File: src/rtl/adder_pkg.sv
// Shared definitions for the bit-serial adder: FSM state encoding and default width.
package adder_pkg;

    // Encoding 2'd3 is unused and treated as illegal by the FSM.
    typedef enum logic [1:0] {
        ST_IDLE = 2'd0,
        ST_RUN  = 2'd1,
        ST_DONE = 2'd2
    } state_t;

    localparam int unsigned ADD_WIDTH = 8;

endpackage

File: src/rtl/full_add.sv
// One-bit full-adder cell shared by the serial datapath.
module full_add (
    input  logic a,
    input  logic b,
    input  logic c,
    output logic sum,
    output logic carry
);

    assign sum   = a ^ b ^ c;
    assign carry = (a & b) | (c & (a ^ b));

endmodule

File: src/rtl/bit_serial_adder.sv
// Multi-cycle adder: streams operands LSB-first through one full_add cell,
// chaining the carry through a flip-flop and deserialising the sum.
module bit_serial_adder
    import adder_pkg::*;
#(
    parameter  int unsigned WIDTH = ADD_WIDTH,
    localparam int unsigned CNT_W = $clog2(WIDTH) + 1
) (
    input  logic             clk,
    input  logic             rst,
    input  logic             start,
    input  logic [WIDTH-1:0] a_in,
    input  logic [WIDTH-1:0] b_in,
    input  logic             cin,
    output logic             busy,
    output logic             done,
    output logic [WIDTH-1:0] sum_out,
    output logic             cout
);

    state_t             r_state;
    logic [WIDTH-1:0]   r_a_sh;
    logic [WIDTH-1:0]   r_b_sh;
    logic [WIDTH-1:0]   r_res_sh;
    logic               r_carry_q;
    logic [CNT_W-1:0]   r_cnt;
    logic               r_busy;
    logic               r_done;
    logic [WIDTH-1:0]   r_sum;
    logic               r_cout;

    logic               w_fa_sum;
    logic               w_fa_carry;

    full_add u_fa (
        .a     (r_a_sh[0]),
        .b     (r_b_sh[0]),
        .c     (r_carry_q),
        .sum   (w_fa_sum),
        .carry (w_fa_carry)
    );

    always_ff @(posedge clk) begin
        if (rst) begin
            r_state   <= ST_IDLE;
            r_a_sh    <= '0;
            r_b_sh    <= '0;
            r_res_sh  <= '0;
            r_carry_q <= 1'b0;
            r_cnt     <= '0;
            r_busy    <= 1'b0;
            r_done    <= 1'b0;
            r_sum     <= '0;
            r_cout    <= 1'b0;
        end else begin
            case (r_state)
                ST_IDLE, ST_DONE: begin
                    r_done <= 1'b0;
                    if (start) begin
                        r_a_sh    <= a_in;
                        r_b_sh    <= b_in;
                        r_carry_q <= cin;
                        r_cnt     <= '0;
                        r_res_sh  <= '0;
                        r_busy    <= 1'b1;
                        r_state   <= ST_RUN;
                    end else begin
                        r_busy  <= 1'b0;
                        r_state <= ST_IDLE;
                    end
                end
                ST_RUN: begin
                    r_a_sh    <= {1'b0, r_a_sh[WIDTH-1:1]};
                    r_b_sh    <= {1'b0, r_b_sh[WIDTH-1:1]};
                    r_res_sh  <= {w_fa_sum, r_res_sh[WIDTH-1:1]};
                    r_carry_q <= w_fa_carry;
                    r_cnt     <= r_cnt + CNT_W'(1);
                    // Last bit: publish the result straight from the cell outputs.
                    if (r_cnt == CNT_W'(WIDTH - 1)) begin
                        r_sum   <= {w_fa_sum, r_res_sh[WIDTH-1:1]};
                        r_cout  <= w_fa_carry;
                        r_done  <= 1'b1;
                        r_busy  <= 1'b0;
                        r_state <= ST_DONE;
                    end
                end
                default: begin
                    r_busy  <= 1'b0;
                    r_done  <= 1'b0;
                    r_state <= ST_IDLE;
                end
            endcase
        end
    end

    assign busy    = r_busy;
    assign done    = r_done;
    assign sum_out = r_sum;
    assign cout    = r_cout;

endmodule

File: config.mk
export PLATFORM = asap7
export DESIGN_NAME = bit_serial_adder
export DESIGN_NICKNAME = d
export VERILOG_FILES = /design/src/rtl/adder_pkg.sv /design/src/rtl/full_add.sv /design/src/rtl/bit_serial_adder.sv
export SDC_FILE = /design/constraint.sdc
export NUM_CORES = 1
export LEC_CHECK = 0
export BUFFER_PORTS_ARGS = -buffer_cell BUFx3_ASAP7_75t_R
export CAP_MARGIN = 20
export CORE_MARGIN = 2
export CORE_UTILIZATION = 25
export CORNER = WC
export CTS_CLUSTER_SIZE = 28
export DETAILED_ROUTE_END_ITERATION = 8
export SYNTH_ARGS = -nofsm -noshare
export SYNTH_HDL_FRONTEND = slang
export SYNTH_HIERARCHICAL = 1
export SYNTH_MINIMUM_KEEP_SIZE = 0
export SYNTH_SLANG_ARGS = --single-unit
File: constraint.sdc
# times in ps, capacitances in fF
create_clock -name clk -period 370 [get_ports clk]
set_input_delay 37 -clock clk [delete_from_list [all_inputs] [get_ports clk]]
set_output_delay 37 -clock clk [all_outputs]
set_load 1 [all_outputs]
==> out/summary.txt, run 1 <==
Status -> completed
Detail Route Antenna Nets -> 0
GRT Util Overall -> 0.03355
Io pins -> 31
Maximum VDD drop -> 2.443 mV
Cell Area, Synth -> 27.83 um2
Max cap viols -> 0
Fin crit share -> 0.9498
WP data required -> 430 ps
Synth unique cells -> 28
Synth area leaders -> DFFHQNx1 42%, OA211x2 8.4%, INVx1 6.6%, AOI211x1 6.3%, OA21x2 6.2%
Drt drc -> 0
Skew-Pair Late Insertion Delay -> 83 ps
Vias in the first global route -> 1,913
Setup violators final -> 0
Core Rows -> 38
Async S/R FF share, synth -> 0
Area grow syn2layout -> 23.00%
Clk_skew -> 9.499 ps
Critical Path AT -> 412 ps
Layout cell share with drive strength beyond 1 -> 0.4343
Post-synth top area cell -> DFFHQNx1
Port bufs -> 30
Post-DR wirelength/cell -> 1.820 um
Detailed Route Iter0 Violations -> 86
Worst setup EP type -> register
Nets -> 271
Die Area -> 211.7 um2
Fillers -> 510
Placed cell area -> 32.08 um2
Max H-tree Level -> 2
Global-route wire length before repair -> 943 um
Post-route cell area -> 34.23 um2
Leakage power -> 431.1 nW
GP Congestion -> 0.5421
Starting Density -> 0.2590
Die Height -> 14.55 um
Relative slew slack -> 0.5238
Total CTS buffers -> 5
Crit start category -> register
Tightest Pin Transition -> 152.4 ps
Routed WL -> 595 um
Vias post-DR -> 2,115
Syn Nets -> 232
Cells after DPL -> 308
Num Clock Sinks -> 40
Hpwl dp -> 420.4 um
Die X -> 14.55 um
HP Class -> input pin to register
First-pass DRT Iterations -> 4
Most used DFF post-synth -> DFFHQNx1
Clock tree buffer depth -> 2
Min Clock Period, post-route -> 351.4 ps
Final hold vios -> 0
Crit path kind -> register to register
Pwr dens -> 6880 nW/um2
Max Freq -> 2845 MHz
#FFs+latches synth -> 40
Crit path max fanout -> 12
Setup_tns -> 0 ps
Sequential area share after synthesis -> 0.4191
TritonCTS clock tree -> done
DR vias/cell -> 6.468
Largest net degree at the start of global routing -> 34
Slew Limit Fails -> 0
Synth Warn # -> 33
Core footprint -> 107.5 um2
Clk slew on worst S/H paths -> 64 ps
GR Overflow Total -> 0
Final std cells w/o fill -> 327
Antenna diodes -> 0
Post-synth top area share -> 0.4191
Syn Area/Cell -> 0.1319 um2
CTS Root Cell -> BUFx2
RSZ-0062 raised after global routing -> false
Mapped Cells -> 211
## path summary, 6_finish.rpt
path / startpoint / to / slack (ps) / depth (start not counted)
hold / removal: a_in[3] / r_a_sh[3] / 5 / 3
setup reg to reg: busy / sum_out[7] / 19 / 4
setup / recovery: busy / sum_out[7] / 19 / 4
hold reg to reg: sum_out[0] / sum_out[0] / 85 / 1
## layer usage
metal  global-route usage  routed length (um)  vias up
M6                      0                   0        0
M3                0.05903                 269      122
M4                0.01766                  57       18
M7                      0                   0        -
M5               0.007609                  11        0
M2                0.08004                 256     1143
M1                      -                   -      832
## through the flow
| stage | worst slack, ps | hold WS [ps] | utilization | power (mW) |
|---|---|---|---|---|
| after floorplan | 59.69 | 30.00 | - | 0.1383 |
| after global placement | 41.35 | 78.09 | 0.2984 | 0.1461 |
| after detailed placement | 33.44 | 78.36 | 0.2984 | 0.1462 |
| after CTS | 10.45 | 0.9376 | 0.3150 | 0.2356 |
| after global routing | 2.222 | 0.4437 | 0.3185 | 0.2412 |
| final | 18.56 | 4.585 | 0.3185 | 0.2355 |
## synthesized netlist by cell type, types with 2 or more instances
cell type / number
AO222x2: 2
AND2x2: 2
DFFHQNx1: 40
AO32x1: 14
NAND2x1: 3
INVx3: 2
INVx1: 42
BUFx2: 18
AOI211x1: 10
AND5x1: 10
AND4x1: 2
AND3x1: 8
OA21x2: 17
NOR2x1: 2
BUFx3: 3
AO22x1: 3
OA211x2: 20
OR3x1: 2
AO21x1: 2
## logic make-up (layout without fill, tap and decap cells)
logic type	Yosys count	count (layout)	synth area share
compound gates	71	71	0.3222
buf+inv	67	107	0.1351
flops	40	40	0.4191
simple gates	32	32	0.1163
fa+ha+maj	1	1	0.007334
## final cells by class
cell class	count	area, um2	share of cell area
multi-input combinational	104	12.41	0.3624
sequential	40	11.66	0.3407
timing repair buffer	54	4.564	0.1333
tap	76	2.216	0.06474
inverter	45	2.041	0.05963
clock buffer	7	1.239	0.03620
clock inverter	1	0.1021	0.002981
## cells in the final DEF, fill, tap and decap left out
master    synthesis  routed
BUFx3             3      33
AO22x1            3       3
INVx3             2       2
OR4x1             1       1
AND4x2            1       1
OA21x2           17      17
AND2x2            2       2
AO32x1           14      14
NOR2x1            2       2
BUFx2            18      24
AND3x1            8       8
OA211x2          20      20
NAND2x1           3       3
AND4x1            2       2
INVx1            42      42
AO222x2           2       2
FAx1              1       1
NOR3x1            1       1
DFFHQNx1         40      40
AO21x1            2       2
AO31x2            1       1
OA31x2            1       1
AO221x1           1       1
INVx5             0       1
AOI211x1         10      10
AND5x1           10      10
OR3x1             2       2
BUFx6f            1       2
INVx2             1       1
BUFx24            0       2
## where the power goes
part	internal [mW]	switching, mW
combinational	0.0178	0.0174
clock	0.0548	0.0367
sequential	0.107	0.00171
total	0.179	0.0558
## worst max-delay path, cell delays in order (launching register included)
cell and delay [ps]:
DFFHQNx1 98, BUFx2 48, BUFx6f 36, OR4x1 112, AOI211x1 33
## timing repair
action	CTS	global route
hold buffers	5	5
gates resized for setup	0	1
setup endpoints to repair	1	1
setup buffers	1	0
hold endpoints to repair	15	5
## sequential cells by signal, summed over array words and instances (netlist names)
name       cells
done           1
sum_out        8
r_res_sh       7
r_carry_q      1
r_a_sh         8
r_cnt          4
r_b_sh         8
r_state        1
cout           1
busy           1
Power figures use the tool's default switching activity.
==> inputs of run 2 (changes only) <==
--- a/config.mk
+++ b/config.mk
@@ -5,10 +5,10 @@
 export SDC_FILE = /design/constraint.sdc
 export NUM_CORES = 1
 export LEC_CHECK = 0
-export BUFFER_PORTS_ARGS = -buffer_cell BUFx3_ASAP7_75t_R
+export BUFFER_PORTS_ARGS = -buffer_cell BUFx2_ASAP7_75t_R
 export CAP_MARGIN = 20
 export CORE_MARGIN = 2
-export CORE_UTILIZATION = 25
+export CORE_UTILIZATION = 40
 export CORNER = WC
 export CTS_CLUSTER_SIZE = 28
 export DETAILED_ROUTE_END_ITERATION = 8
==> out/summary.txt, run 2 (same netlist as run 1, synthesis figures left out) <==
Total CTS buffers -> 5
Antenna diodes -> 0
Relative slew slack -> 0.5828
Final hold vios -> 0
TritonCTS clock tree -> done
GR Overflow Total -> 0
Worst hold stages -> 3
Net Sw Power -> 51.75 uW
Starting Density -> 0.4159
Num Clock Sinks -> 40
Vias in the first global route -> 1,856
Maximum VDD drop -> 1.543 mV
CP startpoint -> busy
Io pins -> 31
Max H-tree Level -> 2
HP Class -> input pin to register
WP data required -> 333 ps
GP Congestion -> 0.5425
DR vias/cell -> 6.616
R2R cell count -> 3
Layout cell share with drive strength beyond 1 -> 0.4332
Fin crit share -> 0.9546
CP endpoint -> busy
Sequential power share -> 0.525
Die Area -> 152.3 um2
Pint -> 155.0 uW
Fillers -> 363
Leakage power -> 395.7 nW
Core footprint -> 66.92 um2
First-pass DRT Iterations -> 3
Area grow syn2layout -> 17.13%
Setup violators final -> 0
Max Freq -> 2831 MHz
Status -> completed
Worst setup margin -> 16.81 ps
Peak per-stage delay on the critical path -> 117 ps
Commonest non-fill, non-tap cell in the layout -> BUFx2
CTS Root Cell -> BUFx2
Crit path max fanout -> 11
Tightest Pin Transition -> 133.5 ps
Most frequent cells in the layout -> 50 x BUFx2, 42 x INVx1, 40 x DFFHQNx1, 20 x OA211x2, 17 x OA21x2
Nets -> 267
Hold wc startpoint -> start
Crit start category -> register
Port bufs -> 30
Skew-Pair Late Insertion Delay -> 81 ps
Reg-to-reg critical path startpoint -> busy
Detail Route Antenna Nets -> 0
Crit path cell chain -> INVx4 > BUFx2 > BUFx2
Delay-heaviest family, CP -> buffers and inverters
Reg-to-Reg End -> sum_out[0]
Switching share of power -> 0.2499
Critical Path AT -> 316 ps
GRT Util Overall -> 0.04526
Critical path buffers and inverters -> 3
Stages on worst setup path -> 3
Min Clock Period, post-route -> 353.2 ps
Clk slew on worst S/H paths -> 57 ps
Detailed Route Iter0 Violations -> 66
Clk_skew -> 7.953 ps
Clock tree buffer depth -> 2
Pwr dens -> 6353 nW/um2
Largest net degree at the start of global routing -> 34
Max cap viols -> 0
Routed WL -> 550 um
Core Rows -> 30
CP max-delay cell -> DFFHQNx1
Crit path kind -> register to primary output
Hold WS -> 5.061 ps
Crit-path most repeated cell -> BUFx2
RSZ-0062 raised after global routing -> false
Vias post-DR -> 2,031
Post-route cell area -> 32.60 um2
Drt drc -> 0
Placed cell area -> 31.06 um2
Global-route wire length before repair -> 905 um
Die X -> 12.34 um
Setup_tns -> 0 ps
Die Height -> 12.34 um
Clock power frac -> 0.315
Pre-CTS setup slack -> 29.17 ps
Combinational share of power -> 0.161
Worst reg-to-reg setup slack -> 19 ps
Worst setup EP type -> primary output
Slew Limit Fails -> 0
Post-DR wirelength/cell -> 1.792 um
Hpwl dp -> 384.8 um
## run 2: cell count changes in the layout (fill, tap and decap cells not counted)
cell	delta
OR4x2	+1
NAND2x2	+1
BUFx3	-30
BUFx10	+2
OR4x1	-1
BUFx2	+26
BUFx24	-2
BUFx4f	+1
NAND2x1	-1
BUFx6f	-1
INVx5	-1
INVx4	+1
## run 2: worst reg2reg max path, delay by kind of cell (launching register included)
family / cells / stage delay (ps)
AO/OA/AOI/OAI: 1 / 31
buffers and inverters: 1 / 71
flip-flops: 1 / 117
AND/OR/NAND/NOR: 1 / 111
## run 2: stage by stage
step           utilization  cells  power (mW)
2_1_floorplan            -    211      0.1383
6_report            0.4871    307      0.2071
5_1_grt             0.4871    307      0.2127
3_3_place_gp        0.4641    292      0.1441
3_5_place_dp        0.4641    292      0.1440
4_1_cts             0.4832    305      0.2071
## run 2: how the worst min path moves through the flow
stage | endpoint
floorplan | sum_out[5]
global placement | r_b_sh[7]
detailed placement | r_a_sh[7]
CTS | r_a_sh[7]
global route | r_cnt[2]
finish | r_cnt[2]
## run 2: power groups by stage
| stage | Combinational [mW] | Clock, mW | Sequential, mW |
|---|---|---|---|
| after floorplan | 0.0252 | 0 | 0.113 |
| after global placement | 0.0312 | 0 | 0.113 |
| after detailed placement | 0.0311 | 0 | 0.113 |
| after CTS | 0.0322 | 0.0663 | 0.109 |
| after global routing | 0.0351 | 0.0686 | 0.109 |
| final | 0.0333 | 0.0652 | 0.109 |
## run 2: area by class of cell
cell class | count | area (um2) | share of cell area
Clock buffer | 8 | 0.8894 | 0.02728
Inverter | 45 | 2.070 | 0.06351
Multi-Input combinational cell | 104 | 12.48 | 0.3828
Sequential cell | 40 | 11.66 | 0.3578
Tap cell | 60 | 1.750 | 0.05367
Timing Repair Buffer | 49 | 3.689 | 0.1131
Timing Repair inverter | 1 | 0.05832 | 0.001789
## run 2: per-layer routing
layer / up-vias / track usage / routed length (um)
M7: - / 0 / 0
M6: 0 / 0 / 0
M5: 0 / 0.01860 / 21
M4: 20 / 0.01920 / 51
M3: 95 / 0.07737 / 243
M2: 1092 / 0.1074 / 234
M1: 824 / - / -
## run 2: what timing repair did
| item | in CTS | in global routing |
|---|---|---|
| resized for setup | 2 | 3 |
| cloned | 0 | 1 |
| setup buffers | 1 | 1 |
| hold buffers | 4 | 0 |
| endpoints found under the setup margin | 1 | 8 |
| endpoints found under the hold margin | 4 | 0 |
==> inputs of run 3 (changes only) <==
--- a/config.mk
+++ b/config.mk
@@ -5,11 +5,13 @@
 export SDC_FILE = /design/constraint.sdc
 export NUM_CORES = 1
 export LEC_CHECK = 0
+export ABC_AREA = 1
 export BUFFER_PORTS_ARGS = -buffer_cell BUFx2_ASAP7_75t_R
 export CAP_MARGIN = 20
 export CORE_MARGIN = 2
 export CORE_UTILIZATION = 40
 export CORNER = WC
+export CTS_CLUSTER_DIAMETER = 50
 export CTS_CLUSTER_SIZE = 28
 export DETAILED_ROUTE_END_ITERATION = 8
 export SYNTH_ARGS = -nofsm -noshare
==> out/summary.txt, run 3 <==
RSZ-0062 raised after global routing -> false
Peak per-stage delay on the critical path -> 120 ps
CP max-delay cell -> DFFHQNx1
Commonest non-fill, non-tap cell in the layout -> BUFx2
Synth area leaders -> DFFHQNx1 42%, NAND2x1 9.4%, AOI21x1 7.9%, AOI22x1 7.3%, INVx1 5.6%
First-pass DRT Iterations -> 3
Slew Limit Fails -> 0
Area grow syn2layout -> 19.99%
Die Area -> 152.9 um2
Syn Nets -> 230
Vias in the first global route -> 1,738
Max cap viols -> 0
Critical Path AT -> 405 ps
Synth unique cells -> 29
#FFs+latches synth -> 40
Core Rows -> 30
Global-route wire length before repair -> 820 um
Relative slew slack -> 0.6036
Critical path buffers and inverters -> 2
GP Congestion -> 0.5317
Syn Area/Cell -> 0.1340 um2
Maximum VDD drop -> 1.601 mV
Antenna diodes -> 0
Largest net degree at the start of global routing -> 27
Setup_tns -> 0 ps
Fin crit share -> 0.9367
Crit path cell chain -> NAND2x2 > INVx3 > BUFx3 > AO21x1 > AOI211x1
Top post-synthesis cells by count -> 40 x DFFHQNx1, 36 x INVx1, 30 x NAND2x1
Clock tree buffer depth -> 2
Post-synth top area share -> 0.4164
TritonCTS clock tree -> done
DR vias/cell -> 5.498
Post-DR wirelength/cell -> 1.526 um
Drt drc -> 0
Final hold vios -> 0
Most frequent cells in the layout -> 57 x BUFx2, 40 x DFFHQNx1, 36 x INVx1, 30 x NAND2x1, 19 x AOI21x1
Synth Warn # -> 33
Nets -> 281
R2R cell count -> 5
Leakage power -> 375.4 nW
CTS resizes -> 0
Status -> completed
Starting Density -> 0.4185
Reg-to-reg critical path startpoint -> busy
Die Height -> 12.37 um
Core footprint -> 66.92 um2
Pre-CTS setup slack -> 30.54 ps
Detailed Route Iter0 Violations -> 24
WP data required -> 428 ps
Io pins -> 31
HP Class -> input pin to register
Max H-tree Level -> 2
Max Freq -> 2885 MHz
Skew-Pair Late Insertion Delay -> 80 ps
Sequential area share after synthesis -> 0.4164
Clk slew on worst S/H paths -> 60 ps
Async S/R FF share, synth -> 0
CTS Root Cell -> BUFx2
Top-count cell post-synth -> DFFHQNx1
Tightest Pin Transition -> 126.8 ps
Hold wc startpoint -> start
Worst setup EP type -> register
Port bufs -> 30
Stages on worst setup path -> 5
Delay-heaviest family, CP -> flip-flops
Post-synth top area cell -> DFFHQNx1
Pwr dens -> 6100 nW/um2
CP startpoint -> busy
Setup bufs post-CTS -> 0
Detail Route Antenna Nets -> 0
Most used DFF post-synth -> DFFHQNx1
GRT Util Overall -> 0.04108
Cell Area, Synth -> 28.01 um2
Setup violators final -> 0
Vias post-DR -> 1,765
Mapped Cells -> 209
Routed WL -> 490 um
Layout cell share with drive strength beyond 1 -> 0.3333
Hpwl dp -> 354.5 um
Crit start category -> register
Clk_skew -> 8.807 ps
Num Clock Sinks -> 40
Crit path max fanout -> 15
Crit path kind -> register to register
Die X -> 12.37 um
Total CTS buffers -> 5
GR Overflow Total -> 0
Worst setup margin -> 23.42 ps
Min Clock Period, post-route -> 346.6 ps
Worst hold stages -> 3
[run 3: cell types whose count changed after synthesis, moves of 8 or more]
cell	delta
OA211x2	-19
AO32x1	-12
AOI21x1	+19
AOI211x1	-8
NAND2x1	+27
NOR2x1	+12
AOI22x1	+14
OA21x2	-16
BUFx2	-12
AND5x1	-10
[run 3: what timing repair did]
item,in CTS,in global routing
hold buffers,17,2
endpoints found under the setup margin,0,0
hold endpoints to repair,19,2
[run 3: routing by layer]
layer  GRT usage  up-vias  routed length, um
M2       0.09355      933                215
M4       0.01962       18                 35
M7             0        -                  0
M6             0        0                  0
M3       0.07447       52                221
M1             -      762                  -
M5       0.01368        0                 17
[run 3: cell families (layout without fill, tap and decap cells)]
logic type | after synthesis | after routing | share of synthesized area
simple gates | 60 | 60 | 0.2171
compound gates | 55 | 55 | 0.2504
buf+inv | 53 | 105 | 0.1088
flops | 40 | 40 | 0.4164
fa+ha+maj | 1 | 1 | 0.007288
[run 3: final timing paths]
kind	slack [ps]	to
max	23	r_cnt[2]
min	5	r_a_sh[7]
max reg2reg	23	r_cnt[2]
min reg2reg	89	done
[run 3: cell type report]
| class | count | area (um2) |
|---|---|---|
| clock buffer | 7 | 0.6415 |
| multi-input combinational | 116 | 13.30 |
| clock inverter | 1 | 0.07290 |
| timing repair buffer | 56 | 4.272 |
| sequential | 40 | 11.66 |
| inverter | 41 | 1.910 |
| tap | 60 | 1.750 |
| fill | 372 | 33.32 |
[run 3: where the power goes]
group,leakage [nW],internal [mW],total (mW),switching (mW)
Sequential,104,0.107,0.110,0.00293
Clock,11.0,0.0227,0.0556,0.0329
Combinational,260,0.0157,0.0397,0.0237
Total,375,0.145,0.205,0.0596
[run 3: stage by stage]
stage	hold slack [ps]	area [um2]	utilization	cells	power [mW]
after floorplan	48.67	28.01	-	209	0.1454
after detailed placement	74.41	31.51	0.4708	294	0.1513
final	5.071	33.61	0.5022	321	0.2050
after global routing	1.180	33.61	0.5022	321	0.2115
after global placement	75.20	31.51	0.4708	294	0.1513
after CTS	1.738	33.46	0.5000	319	0.2062
[run 3: worst min-delay path: stages]
cell and delay, ps:
BUFx2 21, NAND2x2 18, AO32x1 39
